### config.mk
export PLATFORM = ihp-sg13g2
export DESIGN_NAME = cordic_post_scale
export DESIGN_NICKNAME = d
export VERILOG_FILES = /design/src/rtl/cordic_post_scale_pkg.sv /design/src/rtl/cordic_post_scale_delay_line.sv /design/src/rtl/cordic_post_scale.sv
export SDC_FILE = /design/constraint.sdc
export NUM_CORES = 1
export LEC_CHECK = 0
export BUFFER_PORTS_ARGS = -buffer_cell sg13g2_buf_2
export CORE_AREA = 20 20 207 210
export CTS_BUF_LIST = sg13g2_buf_16
export DETAILED_ROUTE_END_ITERATION = 8
export DIE_AREA = 0 0 227 230
export HOLD_SLACK_MARGIN = 0.03
export PLACE_DENSITY = 0.71
export SETUP_SLACK_MARGIN = 0.2
export SLEW_MARGIN = 30
export SYNTH_ARGS = -nofsm -noshare
export SYNTH_HDL_FRONTEND = slang
export SYNTH_SLANG_ARGS = --single-unit
export TNS_END_PERCENT = 10
### constraint.sdc
create_clock -name clk -period 3.4 [get_ports clk]
set_clock_uncertainty 0.1 [all_clocks]
set_input_delay 0.17 -clock clk [delete_from_list [all_inputs] [get_ports clk]]
set_output_delay 0.17 -clock clk [all_outputs]
set_load 0.02 [all_outputs]
### src/rtl/cordic_post_scale_pkg.sv
// Shared constants for the CORDIC post-scale stage: default widths, the 1/K shift-add list
// and the pi phase constant.
package cordic_post_scale_pkg;

  localparam int unsigned DEF_WORD_WIDTH  = 16;
  localparam int unsigned DEF_PHASE_WIDTH = 16;
  localparam int unsigned DEF_ITERATIONS  = 16;
  localparam int unsigned DEF_GUARD_BITS  = 16;

  // 1/K ~= 2^-1 + 2^-3 - 2^-6 - 2^-9 - 2^-12 + 2^-14 + 2^-16 = 0.60725403
  localparam int unsigned INVK_SH_P1  = 1;
  localparam int unsigned INVK_SH_P3  = 3;
  localparam int unsigned INVK_SH_N6  = 6;
  localparam int unsigned INVK_SH_N9  = 9;
  localparam int unsigned INVK_SH_N12 = 12;
  localparam int unsigned INVK_SH_P14 = 14;
  localparam int unsigned INVK_SH_P16 = 16;

  // Phase code for pi: 2^(phase_width-1), the half-scale point of the phase circle.
  function automatic logic [31:0] phase_pi(input int unsigned phase_width);
    return 32'd1 << (phase_width - 1);
  endfunction

endpackage

### src/rtl/cordic_post_scale_delay_line.sv
// Fixed-depth shift register with async active-low reset. The MSB of each word is treated
// as a valid flag; any_vld reports whether any stage currently holds one.
module cordic_post_scale_delay_line #(
  parameter int unsigned WIDTH = 2,
  parameter int unsigned DEPTH = 16
) (
  input  logic             clk,
  input  logic             rst,
  input  logic [WIDTH-1:0] din,
  output logic [WIDTH-1:0] dout,
  output logic             any_vld
);

  logic [DEPTH-1:0][WIDTH-1:0] sr_q;

  always_ff @(posedge clk or negedge rst) begin
    if (!rst) begin
      sr_q <= '0;
    end else begin
      sr_q[0] <= din;
      for (int i = 1; i < int'(DEPTH); i++) begin
        sr_q[i] <= sr_q[i-1];
      end
    end
  end

  always_comb begin
    any_vld = 1'b0;
    for (int i = 0; i < int'(DEPTH); i++) begin
      any_vld = any_vld | sr_q[i][WIDTH-1];
    end
  end

  assign dout = sr_q[DEPTH-1];

endmodule

### src/rtl/cordic_post_scale.sv
// CORDIC post-scale: removes the CORDIC gain from x with a shift-add network and
// quadrant-corrects z. Define CORDIC_POST_SCALE_ROUND_EN for round-half-up on the magnitude.
module cordic_post_scale
  import cordic_post_scale_pkg::*;
#(
  parameter int unsigned WORD_WIDTH  = DEF_WORD_WIDTH,
  parameter int unsigned PHASE_WIDTH = DEF_PHASE_WIDTH,
  parameter int unsigned ITERATIONS  = DEF_ITERATIONS,
  parameter int unsigned GUARD_BITS  = DEF_GUARD_BITS
) (
  input  logic                   clk,
  input  logic                   rst,
  input  logic                   vld_in,
  input  logic                   flip_in,
  input  logic [WORD_WIDTH-1:0]  x_in,
  input  logic [PHASE_WIDTH-1:0] z_in,
  output logic [WORD_WIDTH-1:0]  mag_out,
  output logic [PHASE_WIDTH-1:0] phase_out,
  output logic                   out_valid,
  output logic                   busy
);

  localparam int unsigned ACC_WIDTH = WORD_WIDTH + GUARD_BITS + 1;
  localparam logic [PHASE_WIDTH-1:0] PHASE_PI = PHASE_WIDTH'(phase_pi(PHASE_WIDTH));
`ifdef CORDIC_POST_SCALE_ROUND_EN
  localparam logic signed [ACC_WIDTH-1:0] ROUND_HALF = ACC_WIDTH'(1) << (GUARD_BITS - 1);
`endif

  // Entry-side {vld, flip} travels alongside the rotator chain.
  logic [1:0] dly_tap;
  logic       dly_any;
  logic       dly_vld;
  logic       dly_flip;

  cordic_post_scale_delay_line #(
    .WIDTH (2),
    .DEPTH (ITERATIONS)
  ) u_delay_line (
    .clk     (clk),
    .rst     (rst),
    .din     ({vld_in, flip_in}),
    .dout    (dly_tap),
    .any_vld (dly_any)
  );

  assign dly_vld  = dly_tap[1];
  assign dly_flip = dly_tap[0];

  // Stage A
  logic [WORD_WIDTH-1:0]         x_pos;
  logic signed [ACC_WIDTH-1:0]   xa_d, pa_d;
  logic signed [ACC_WIDTH-1:0]   xa_q, pa_q;
  logic [PHASE_WIDTH-1:0]        za_q;
  logic                          flipa_q, vlda_q;

  // Negative x is a rounding artefact of the rotators; treat it as zero magnitude.
  assign x_pos = x_in[WORD_WIDTH-1] ? '0 : x_in;
  assign xa_d  = $signed({x_pos[WORD_WIDTH-1], x_pos, {GUARD_BITS{1'b0}}});
  assign pa_d  = (xa_d >>> INVK_SH_P1) + (xa_d >>> INVK_SH_P3) - (xa_d >>> INVK_SH_N6);

  always_ff @(posedge clk or negedge rst) begin
    if (!rst) begin
      xa_q    <= '0;
      pa_q    <= '0;
      za_q    <= '0;
      flipa_q <= 1'b0;
      vlda_q  <= 1'b0;
    end else begin
      vlda_q <= dly_vld;
      if (dly_vld) begin
        xa_q    <= xa_d;
        pa_q    <= pa_d;
        za_q    <= z_in;
        flipa_q <= dly_flip;
      end
    end
  end

  // Stage B, folded into the output register
  logic signed [ACC_WIDTH-1:0] acc, acc_rnd;
  logic [WORD_WIDTH-1:0]       mag_d;
  logic [PHASE_WIDTH-1:0]      phase_d;
  logic                        unused_acc;

  always_comb begin
    acc = pa_q - (xa_q >>> INVK_SH_N9) - (xa_q >>> INVK_SH_N12)
               + (xa_q >>> INVK_SH_P14) + (xa_q >>> INVK_SH_P16);
`ifdef CORDIC_POST_SCALE_ROUND_EN
    acc_rnd = acc + ROUND_HALF;
`else
    acc_rnd = acc;
`endif
  end

  assign mag_d      = acc_rnd[GUARD_BITS +: WORD_WIDTH];
  assign unused_acc = ^{acc_rnd[GUARD_BITS-1:0], acc_rnd[ACC_WIDTH-1]};
  // Adding pi wraps naturally modulo the phase width.
  assign phase_d    = za_q + (flipa_q ? PHASE_PI : '0);

  logic [WORD_WIDTH-1:0]  mag_q;
  logic [PHASE_WIDTH-1:0] phase_q;
  logic                   out_valid_q;

  always_ff @(posedge clk or negedge rst) begin
    if (!rst) begin
      mag_q       <= '0;
      phase_q     <= '0;
      out_valid_q <= 1'b0;
    end else begin
      out_valid_q <= vlda_q;
      if (vlda_q) begin
        mag_q   <= mag_d;
        phase_q <= phase_d;
      end
    end
  end

  assign mag_out   = mag_q;
  assign phase_out = phase_q;
  assign out_valid = out_valid_q;
  assign busy      = dly_any | vlda_q | out_valid_q;

endmodule

# Word level (Yosys, flattened, before mapping)
# Cells that the tools add are included.
[totals]
input_bits = 36
elab_cells = 50
register_bits = 130
[classes]
muxes = 2
n_addsub = 7
n_bitwise = 17
[op_table]
columns = ["operator", "n"]
rows = [
  ["adder 32 x 16 -> 32 bit", 1],
  ["adder 32 x 18 -> 32 bit", 1],
  ["subtractor 31 x 25 -> 32 bit", 1],
  ["subtractor 32 x 20 -> 32 bit", 1],
  ["subtractor 32 x 23 -> 32 bit", 1],
  ["adder 30 x 28 -> 31 bit", 1],
  ["OR 1 bit", 17],
  ["adder 16 bit", 1],
  ["2-to-1 mux 16 bit", 1],
  ["2-to-1 mux 15 bit", 1],
]

# Longest topological paths before layout
# Gate-level depths: netlist of run 1.
[depth]
depth_word = 17
depth_mapped = 19
ltp_nobuf = 14

# Hierarchy
# From an unflattened synthesis of run 1, not the netlist that was laid out.
[hier_totals]
hier_cells = 1088
hier_area_um2 = 15773.7
[by_module_without_submodules]
columns = ["module", "instances", "area_per_inst_um2", "cells_each", "seq_area_each_um2"]
rows = [
  ["cordic_post_scale", 1, 14104.5, 1049, 4213.0],
  ["cordic_post_scale_delay_line", 1, 1669.2, 39, 1567.6],
]

# Least setup slack after synthesis of run 1
# Ideal clock, no wire load.
[synth_path]
path_type = "register to register"
startpoint = "register xa_q[26]"
endpoint = "register mag_q[13], in the netlist mag_out[13]"
required_ps = 3173
path_slack_ps = 997
n_path_buf = 3
synth_period_minus_slack_ps = 2403
arrival_ps = 2176
stages_incl_launch_ff = 18
cell_sequence = "dfrbpq_1 -> buf_16 -> nand2b_2 -> o21ai_1 -> buf_8 -> and2_1 -> a221oi_1 -> xnor2_1 -> xnor2_1 -> nor3_2 -> o21ai_1 -> o21ai_1 -> a221oi_1 -> o21ai_1 -> buf_4 -> or2_2 -> xor2_1 -> a21oi_2"
[synth_between]
elab_chain_cells = 4
[synth_rtl]
columns = ["element", "line_no", "source"]
rows = [
  ["from (decl)", "cordic_post_scale.sv:52", "logic signed [ACC_WIDTH-1:0] xa_q, pa_q;"],
  ["from (signal assigned)", "cordic_post_scale.sv:63", "xa_q <= '0;"],
  ["from (signal assigned)", "cordic_post_scale.sv:71", "xa_q <= xa_d;"],
  ["subtractor 32 x 23 -> 32 bit", "cordic_post_scale.sv:86", "acc = pa_q - (xa_q >>> INVK_SH_N9) - (xa_q >>> INVK_SH_N12)"],
  ["subtractor 32 x 20 -> 32 bit", "cordic_post_scale.sv:86", ""],
  ["adder 32 x 18 -> 32 bit", "cordic_post_scale.sv:87", "+ (xa_q >>> INVK_SH_P14) + (xa_q >>> INVK_SH_P16);"],
  ["adder 32 x 16 -> 32 bit *", "cordic_post_scale.sv:87", ""],
  ["to (signal assigned)", "cordic_post_scale.sv:112", "mag_q <= mag_d;"],
  ["to (decl)", "cordic_post_scale.sv:100", "logic [WORD_WIDTH-1:0] mag_q;"],
]
# Mark *: on every way between the ends. The rest lies on a longest branch, timed or not.
# A chain may end at the register's enable or synchronous reset.

# Worst setup path after layout of run 1
[layout_path]
startpoint = "register xa_q[26]"
endpoint = "register mag_q[11], in the netlist mag_out[11]"
# The elaborated chain is that of the path after synthesis.

==> results.md, run 1 <==
* Status: complete, but fails checks
* Failing checks: fanout limit
* Routed WL per cell at 24.8 um
* Seq/Total Area, Yosys at 0.372
* Synth cell types at 37
* Fmax at roughly 340 MHz
* Initial Util at 0.450
* Remaining DRCs at 0
* Required @ worst endpoint at about 3.5 ns
* Period utilisation layout at 0.859
* Vias/cell at about 6.3
* Final Max Slew Viols at 0
* Max-fanout violation count at 1
* Slew margin rel. at 0.768
* Most frequent cells in the layout: dfrbpq_1, xnor2_1, nor2_1
* Leakage at 1140 nW
* Vias at ~7.5k
* Yosys top cell area share at 0.372
* Synth-to-layout area growth at 19.5%
* Startpoint Class: flop
* Synth area leaders: dfrbpq_1, xnor2_1, mux2_1, o21ai_1, a21oi_1
* YS warnings at 1
* Fill cells at ~1.9k
* Cell type with the largest total area after synthesis: dfrbpq_1
* DRT Wirelength at 29.6 mm
* Die W at around 230 um
* Final RePlAce weighted congestion at about 0.51
* Crit-path cells: buf_1 -> xor2_1 -> xnor2_1 -> a21oi_2 -> xnor2_1 -> xor2_1 -> or4_1 -> o21ai_1 -> a22oi_1 -> o21ai_1 -> a221oi_1 -> o21ai_1 -> buf_2 -> buf_1 -> nor3_2 -> xnor2_1 -> a21oi_1
* WP buf/inv at 3
* Pin count of the biggest net entering global routing at 17
* # Max-Cap Violations at 0
* Synthesized cell area at around 16000 sq um
* Final #Nets at ~1.2k
* Flip-flop and latch count after synthesis at between 100 and 150
* Well Taps at 0
* Reg2reg setup slack at ~0.48 ns
* Tot GR Track Use at 0.0756
* Max IR drop VDD at approximately 12000 uV
* Syn Inst Count at 1043
* Hold Vio Cnt, Final at 0
* Clock sinks at ~120
* First drt pass iteration count at 4
* Area post-placement at approximately 16000 sq um
* PortBufs at between 60 and 70
* Num CTS Buffers at 49
* Gr ovfl total at 0
* Worst skew pair latency at around 0.28 ns
* Initial antenna violation count at 0
* Largest stage delay, worst path at roughly 0.27 ns
* Final setup violation count at 0
* WS Path Type: reg2reg
* CTS clk-pin slew, worst paths at approximately 0.02 ns
* Crit path max-delay family: XOR/XNOR gates
* CTS tree: built
* RSZ-0062 raised after global routing: false
* Hold Path Class: in2reg
* Core area at roughly 35000 sq um
* Hpwl dp at about 22 mm
* Syn Nets at 1079
* Root Buffer: buf_16
* First DRT Iteration DRCs at 452
* Final antenna diode count at 0
* Crit path arrival time at between 2 and 3 ns
* Layout Utilization at 0.538
* CTS H-tree depth at 5
* Post-route setup TNS at 0 ns
* Most common cell after layout, fill and taps aside: dfrbpq_1
* Final total power at about 6.8 mW
* Antenna-violating nets left at 0
* Vias in the first global route at 7565
* Layout cell share with drive strength beyond 1 at 0.114
* Worst slew pin tran at roughly 0.58 ns
* Fin crit period at approximately 2.9 ns
* # IOs at 70
* Num rows at 49
* Syn_area_per_cell at 14.9 sq um
* Slowest stage cell on the critical path: xnor2_1
* Die area at 52200 sq um
* First-pass GRT wire length at 47.4 mm
* Post-route cell area at 18600 sq um
* Die height at 230 um
* CP Capture Type: flop
* Worst hold slack at roughly 0.063 ns
* PD cells at 365 nW/um^2
* Longest Clk Path Bufs at 3
* CP Max Fanout at 7
-- timing repair --
| item | 4_1_cts | 5_1_grt |
|---|---|---|
| resized for setup | 0 | 0 |
| endpoints found under the hold margin | 22 | 0 |
| setup endpoints to repair | 0 | 6 |
| hold buffers | 20 | 0 |
| setup buffers | 0 | 5 |
-- stage by stage --
step	std cells	worst slack, ns
6_report	1194	0.481
2_1_floorplan	1043	0.997
4_1_cts	1189	0.326
5_1_grt	1194	0.262
3_5_place_dp	1110	0.356
3_3_place_gp	1110	0.500
-- cell usage after synthesis, drive strengths merged --
cell type and count:
a221oi 30, nor2b 25, xnor2 112, dfrbpq 118, a21oi 82, inv 38
and2 27, xor2 32, nand2 70, nand2b 23, nor4 10, nand4 6
nor3 22, a22oi 12, nor2 97, a21o 28, or4 6, nand3b 8
mux2 51, or2 20, or3 8, buf 90, and3 11, nand3 25
o21ai 92
-- layer usage --
| layer | GRT usage | vias up | routed length, um |
|---|---|---|---|
| Metal5 | 0 | - | 0 |
| Metal4 | 0.00129 | 0 | 710 |
| Metal3 | 0.116 | 119 | 12800 |
| Metal2 | 0.195 | 3459 | 16100 |
| Metal1 | - | 3936 | - |
-- worst min-delay path, cell delays in order --
cell	delay, ns
buf_2	0.11
nand3_1	0.07
o21ai_1	0.05
-- final timing paths --
kind / endpoint / depth (start not counted) / start
min in group asynchronous: mag_out[11] / 2 / rst
hold reg to reg: u_delay_line.sr_q[20] / 0 / u_delay_line.sr_q[18]
setup / recovery: mag_out[11] / 17 / xa_q[26]
setup reg to reg: mag_out[11] / 17 / xa_q[26]
hold / removal: xa_q[27] / 3 / x_in[11]
max in group asynchronous: mag_out[0] / 6 / rst
-- state kept, by name (all words and copies together) (netlist names) --
name	cells
u_delay_line.sr_q	30
xa_q	14
u_delay_line.dout	2
out_valid	1
mag_out	16
vlda_q	1
phase_out	16
za_q	16
flipa_q	1
pa_q	21
-- cells by family (layout without fill, tap and decap cells) --
group	Yosys count	after routing	synth area share
AND/OR/NAND/NOR	358	358	0.203
AO/OA/AOI/OAI	244	244	0.162
XOR/XNOR	144	144	0.134
buffers and inverters	128	279	0.0696
flip-flops	118	118	0.372
multiplexers	51	51	0.0595
-- layout make-up --
type,count,area (sq um),share of cell area
clock buffers,49,2220,0.120
clock inverters,10,54.4,0.00293
inverters,38,209,0.0112
multi-input cells,797,8690,0.468
flip-flops and latches,118,5780,0.311
repair buffers,182,1630,0.0877
-- power breakdown --
group | switching, mW | total, mW | internal (mW)
logic | 0.996 | 1.76 | 0.766
clock network | 0.673 | 2.76 | 2.09
registers | 0.116 | 2.25 | 2.14
No activity file was read; power rests on OpenSTA's default activity.
==> inputs of run 2 (changes only) <==
CAP_MARGIN = 25   (was unset)
HOLD_SLACK_MARGIN = 0.06   (was 0.03)
clock period = 2.9 ns   (was 3.4 ns; I/O delays follow)
==> results.md, run 2 (synthesized netlist as in run 1, its figures left out) <==
* Fmax at ~370 MHz
* Final setup violation count at 0
* Vias at ~7.7k
* Final antenna diode count at 0
* Pin count of the biggest net entering global routing at 17
* Most frequent cells in the layout: buf_1, xnor2_1, dfrbpq_1
* Status: complete, but fails checks
* Switching share of power at 0.264
* Biggest register: u_delay_line.sr_q
* WS Path Type: reg2reg
* Clock sinks at approximately 120
* Startpoint Class: flop
* Slowest stage cell on the critical path: dfrbpq_1
* Clock power share at 0.401
* Tot GR Track Use at 0.0753
* Worst slew pin tran at ~0.34 ns
* Top Registers: u_delay_line.sr_q: 30 flops, pa_q: 21 flops
* Metal2 wire length at about 17 mm
* Final setup margin at 0.191 ns
* Period utilisation layout at 0.934
* Max IR drop VDD at ~6600 uV
* First-pass GRT wire length at approximately 47 mm
* Antenna-violating nets left at 0
* WL Metal3 at 12.9 mm
* Hpwl dp at 21.6 mm
* CTS H-tree depth at 5
* Crit path arrival time at between 2 and 3 ns
* Max FFs per register at 30
* Well Taps at 0
* Length of routed Metal4 wiring at 724 um
* Largest stage delay, worst path at 0.26 ns
* CTS clk-pin slew, worst paths at 0.02 ns
* Initial Util at 0.450
* Internal power at roughly 5.9 mW
* Die W at ~230 um
* Final #Nets at approximately 1.3k
* Layout Utilization at 0.553
* Routed WL per cell at 24.3 um
* Fin crit period at ~2.7 ns
* CTS tree: built
* Leakage at 1130 nW
* Hold Vio Cnt, Final at 0
* Hold Path Class: reg2reg
* Required @ worst endpoint at 2.97 ns
* Layout cell share with drive strength beyond 1 at 0.137
* Remaining DRCs at 0
* Vias in the first global route at ~7.6k
* PortBufs at between 60 and 70
* DRT Wirelength at around 30 mm
* Num CTS Buffers at 49
* Longest Clk Path Bufs at 3
* # Max-Cap Violations at 0
* Crit-path most repeated cell: xnor2_1
* Core area at ~35000 sq um
* Crit-path cells: buf_1 -> xnor2_1 -> xnor2_1 -> xnor2_1 -> xor2_1 -> xnor2_1 -> buf_1 -> a221oi_1 -> nand4_1 -> buf_2 -> buf_1 -> nor3_1 -> nor3_1 -> o21ai_1 -> o21ai_1 -> xor2_1 -> a21oi_1
* Post-route setup TNS at 0 ns
* Slew margin rel. at 0.865
* First DRT Iteration DRCs at around 480
* Root Buffer: buf_16
* Num rows at just under 50
* CP Max Fanout at 8
* Final Max Slew Viols at 0
* NetSw at ~2.1 mW
* Worst hold slack at 0.0893 ns
* First drt pass iteration count at 4
* # IOs at 70
* Setup WS pre-CTS at 0.122 ns
* Final RePlAce weighted congestion at a little over 0.5
* WP buf/inv at 4
* Max-fanout violation count at 1
* Vias/cell at between 6 and 7
* Failing checks: fanout limit
* Die area at between 50000 and 60000 sq um
* Synth-to-layout area growth at 23.0%
* Die height at 230 um
* PD cells at 422 nW/um^2
* Flop pwr share at 0.329
* Initial antenna violation count at 0
* Crit path max-delay family: XOR/XNOR gates
* Most common cell after layout, fill and taps aside: buf_1
* Gr ovfl total at 0
* CP Capture Type: flop
* Worst skew pair latency at a little under 0.3 ns
* Comb power frac at 0.270
* RSZ-0062 raised after global routing: true
[run 2: final cells by class]
cell class / instances / area, sq um
clock inverter: 10 / 54.4
multi-input combinational: 797 / 8710
sequential: 118 / 5800
clock buffer: 49 / 2220
inverter: 38 / 212
timing repair buffer: 229 / 2130
fill: 1828 / 15500
[run 2: power by group through the flow]
stage / sequential [mW] / combinational (mW) / clock [mW]
2_1_floorplan: 2.65 / 1.58 / 0
4_1_cts: 2.65 / 2.07 / 3.25
3_3_place_gp: 2.65 / 1.98 / 0
3_5_place_dp: 2.66 / 2.01 / 0
6_report: 2.65 / 2.18 / 3.24
5_1_grt: 2.68 / 2.40 / 3.34
[run 2: per-stage QoR]
| stage | area [sq um] | std cells | total power [mW] |
|---|---|---|---|
| 4_1_cts | 18800 | 1208 | 7.97 |
| 3_5_place_dp | 16100 | 1121 | 4.67 |
| 3_3_place_gp | 16100 | 1121 | 4.63 |
| 2_1_floorplan | 15600 | 1043 | 4.23 |
| 6_report | 19100 | 1241 | 8.07 |
| 5_1_grt | 19100 | 1241 | 8.43 |
[run 2: path summary, 6_finish.rpt]
| path | from | endpoint | slack, ns | cells past startpoint |
|---|---|---|---|---|
| max in group asynchronous | rst | mag_out[2] | 1.61 | 5 |
| worst max-delay path | xa_q[20] | mag_out[7] | 0.19 | 17 |
| worst max register to register | xa_q[20] | mag_out[7] | 0.19 | 17 |
| worst min-delay path | u_delay_line.sr_q[20] | u_delay_line.sr_q[22] | 0.09 | 0 |
| worst min register to register | u_delay_line.sr_q[20] | u_delay_line.sr_q[22] | 0.09 | 0 |
| min in group asynchronous | rst | phase_out[15] | 0.47 | 3 |
[run 2: repair_timing]
item | CTS | global route
pin swaps | 5 | 38
hold endpoints to repair | 26 | 3
gates cloned | 0 | 0
hold buffers | 24 | 2
setup buffers | 4 | 31
setup endpoints to repair | 6 | 13
gates resized for setup | 3 | 31
[run 2: routing by layer]
metal,global-route usage,share of wire,vias up
Metal2,0.193,0.55,3529
Metal4,0.000687,0.024,0
Metal3,0.116,0.43,137
Metal1,-,-,4030
Metal5,0,0,-
==> inputs of run 3 (changes only) <==
SETUP_SLACK_MARGIN = unset   (was 0.2)
==> results.md, run 3 (synthesized netlist as in run 1, its figures left out) <==
* Most frequent cells in the layout: dfrbpq_1, xnor2_1, buf_1
* Startpoint Class: flop
* Max-fanout violation count at 1
* CTS tree: built
* WP buf/inv at 2
* Initial antenna violation count at 0
* Hpwl dp at around 22 mm
* Post-route setup TNS at 0 ns
* First-pass GRT wire length at around 47 mm
* Fmax at around 370 MHz
* Final RePlAce weighted congestion at roughly 0.51
* Num CTS Buffers at 49
* Vias/cell at between 6 and 7
* Num rows at just under 50
* Internal power at slightly below 6 mW
* Flop pwr share at 0.332
* Placed instance count at 1121
* Core area at about 35000 sq um
* Slew margin rel. at 0.866
* Longest Clk Path Bufs at 3
* Final setup margin at between 0.15 and 0.2 ns
* Vias at 7617
* # IOs at 70
* Antenna-violating nets left at 0
* Layout Utilization at 0.544
* Final #Nets at ~1.2k
* Required @ worst endpoint at roughly 3.0 ns
* Final setup violation count at 0
* Gr ovfl total at 0
* CTS clk-pin slew, worst paths at around 0.02 ns
* Pin count of the biggest net entering global routing at 17
* First DRT Iteration DRCs at between 400 and 500
* Max FFs per register at 30
* WS Path Type: reg2reg
* CTS H-tree depth at 5
* Crit path arrival time at approximately 2.8 ns
* Setup WS pre-CTS at 0.122 ns
* Largest stage delay, worst path at a little under 0.3 ns
* Routed WL per cell at roughly 24 um
* Clock power share at 0.406
* First drt pass iteration count at 4
* Vias in the first global route at 7617
* Leakage at roughly 1100 nW
* Die W at between 200 and 250 um
* CP Capture Type: flop
* DRT Wirelength at 29.7 mm
* Root Buffer: buf_16
* Die area at 52200 sq um
* Tot GR Track Use at 0.0750
* Top Registers: u_delay_line.sr_q: 30 flops, pa_q: 21 flops
* Failing checks: fanout limit
* Worst slew pin tran at 0.335 ns
* Clock sinks at between 100 and 150
* Comb power frac at 0.262
* Slowest stage cell on the critical path: o21ai_1
* Period utilisation layout at 0.941
* Max IR drop VDD at around 9800 uV
* Initial Util at 0.450
* Final Max Slew Viols at 0
* # Max-Cap Violations at 0
* Hold Vio Cnt, Final at 0
* Worst skew pair latency at 0.29 ns
* Well Taps at 0
* Remaining DRCs at 0
* Final antenna diode count at 0
* CP Max Fanout at 7
* Most common cell after layout, fill and taps aside: dfrbpq_1
* NetSw at between 2 and 2.5 mW
* Final std cells w/o fill at approximately 1.2k
* Final total power at approximately 8.0 mW
* Fill cells at ~1.9k
* Fin crit period at 2.73 ns
* Status: complete, but fails checks
* PortBufs at between 60 and 70
* Crit path max-delay family: compound AO/OA/AOI/OAI gates
* Biggest register: u_delay_line.sr_q
* Layout cell share with drive strength beyond 1 at 0.118
* Crit-path cells: nor2b_1 -> xnor2_1 -> xnor2_1 -> a221oi_1 -> o21ai_1 -> nand2b_1 -> a221oi_1 -> nand4_1 -> buf_2 -> nor2_1 -> a221oi_1 -> o21ai_1 -> buf_1 -> nor3_2 -> xnor2_1 -> a21oi_1
* Die height at about 230 um
* Synth-to-layout area growth at 21.0%
* PD cells at between 400 and 500 nW/um^2
* Hold Path Class: reg2reg
* Switching share of power at 0.262
run 3: cell count changes in the layout (fill, tap and decap cells not counted), moves of 3 or more:
cell,previous run,this run
buf_8,4,1
buf_1,113,99
buf_2,84,77
dfrbpq_1,109,118
dfrbpq_2,9,0
run 3: cell type report:
cell class              count  area, sq um  area share
clock inverters            10         54.4     0.00289
clock buffers              49         2220       0.118
repair buffers            203         1870      0.0991
flip-flops and latches    118         5780       0.307
inverters                  38          209      0.0111
multi-input cells         797         8690       0.462
run 3: worst paths after layout:
kind | start | to | slack [ns] | cells past startpoint
min in group asynchronous | rst | phase_out[15] | 0.47 | 3
max reg2reg | xa_q[18] | mag_out[11] | 0.17 | 16
min reg2reg | u_delay_line.sr_q[20] | u_delay_line.sr_q[22] | 0.09 | 0
min | u_delay_line.sr_q[20] | u_delay_line.sr_q[22] | 0.09 | 0
max | xa_q[18] | mag_out[11] | 0.17 | 16
max in group asynchronous | rst | mag_out[2] | 1.61 | 5
run 3: layer usage:
| metal | track usage | wire (um) |
|---|---|---|
| Metal2 | 0.192 | 16200 |
| Metal5 | 0 | 3 |
| Metal4 | 0.000687 | 611 |
| Metal3 | 0.116 | 12800 |
run 3: per-stage QoR:
step | cell area (sq um) | hold slack, ns
final | 18800 | 0.0894
after global routing | 18800 | 0.0864
after CTS | 18700 | 0.0665
after detailed placement | 16100 | 0.0842
after global placement | 16100 | 0.0846
after floorplan | 15600 | 0.0772
run 3: what timing repair did:
item / 4_1_cts / 5_1_grt
gates resized for setup: 0 / 1
endpoints found under the hold margin: 26 / 3
setup buffers: 0 / 9
setup endpoints to repair: 0 / 8
hold buffers: 24 / 2
run 3: power groups by stage:
stage	clock, mW	combinational [mW]	sequential, mW
3_3_place_gp	0	1.98	2.65
4_1_cts	3.25	2.05	2.65
2_1_floorplan	0	1.58	2.65
3_5_place_dp	0	2.01	2.66
5_1_grt	3.34	2.31	2.68
6_report	3.24	2.09	2.65
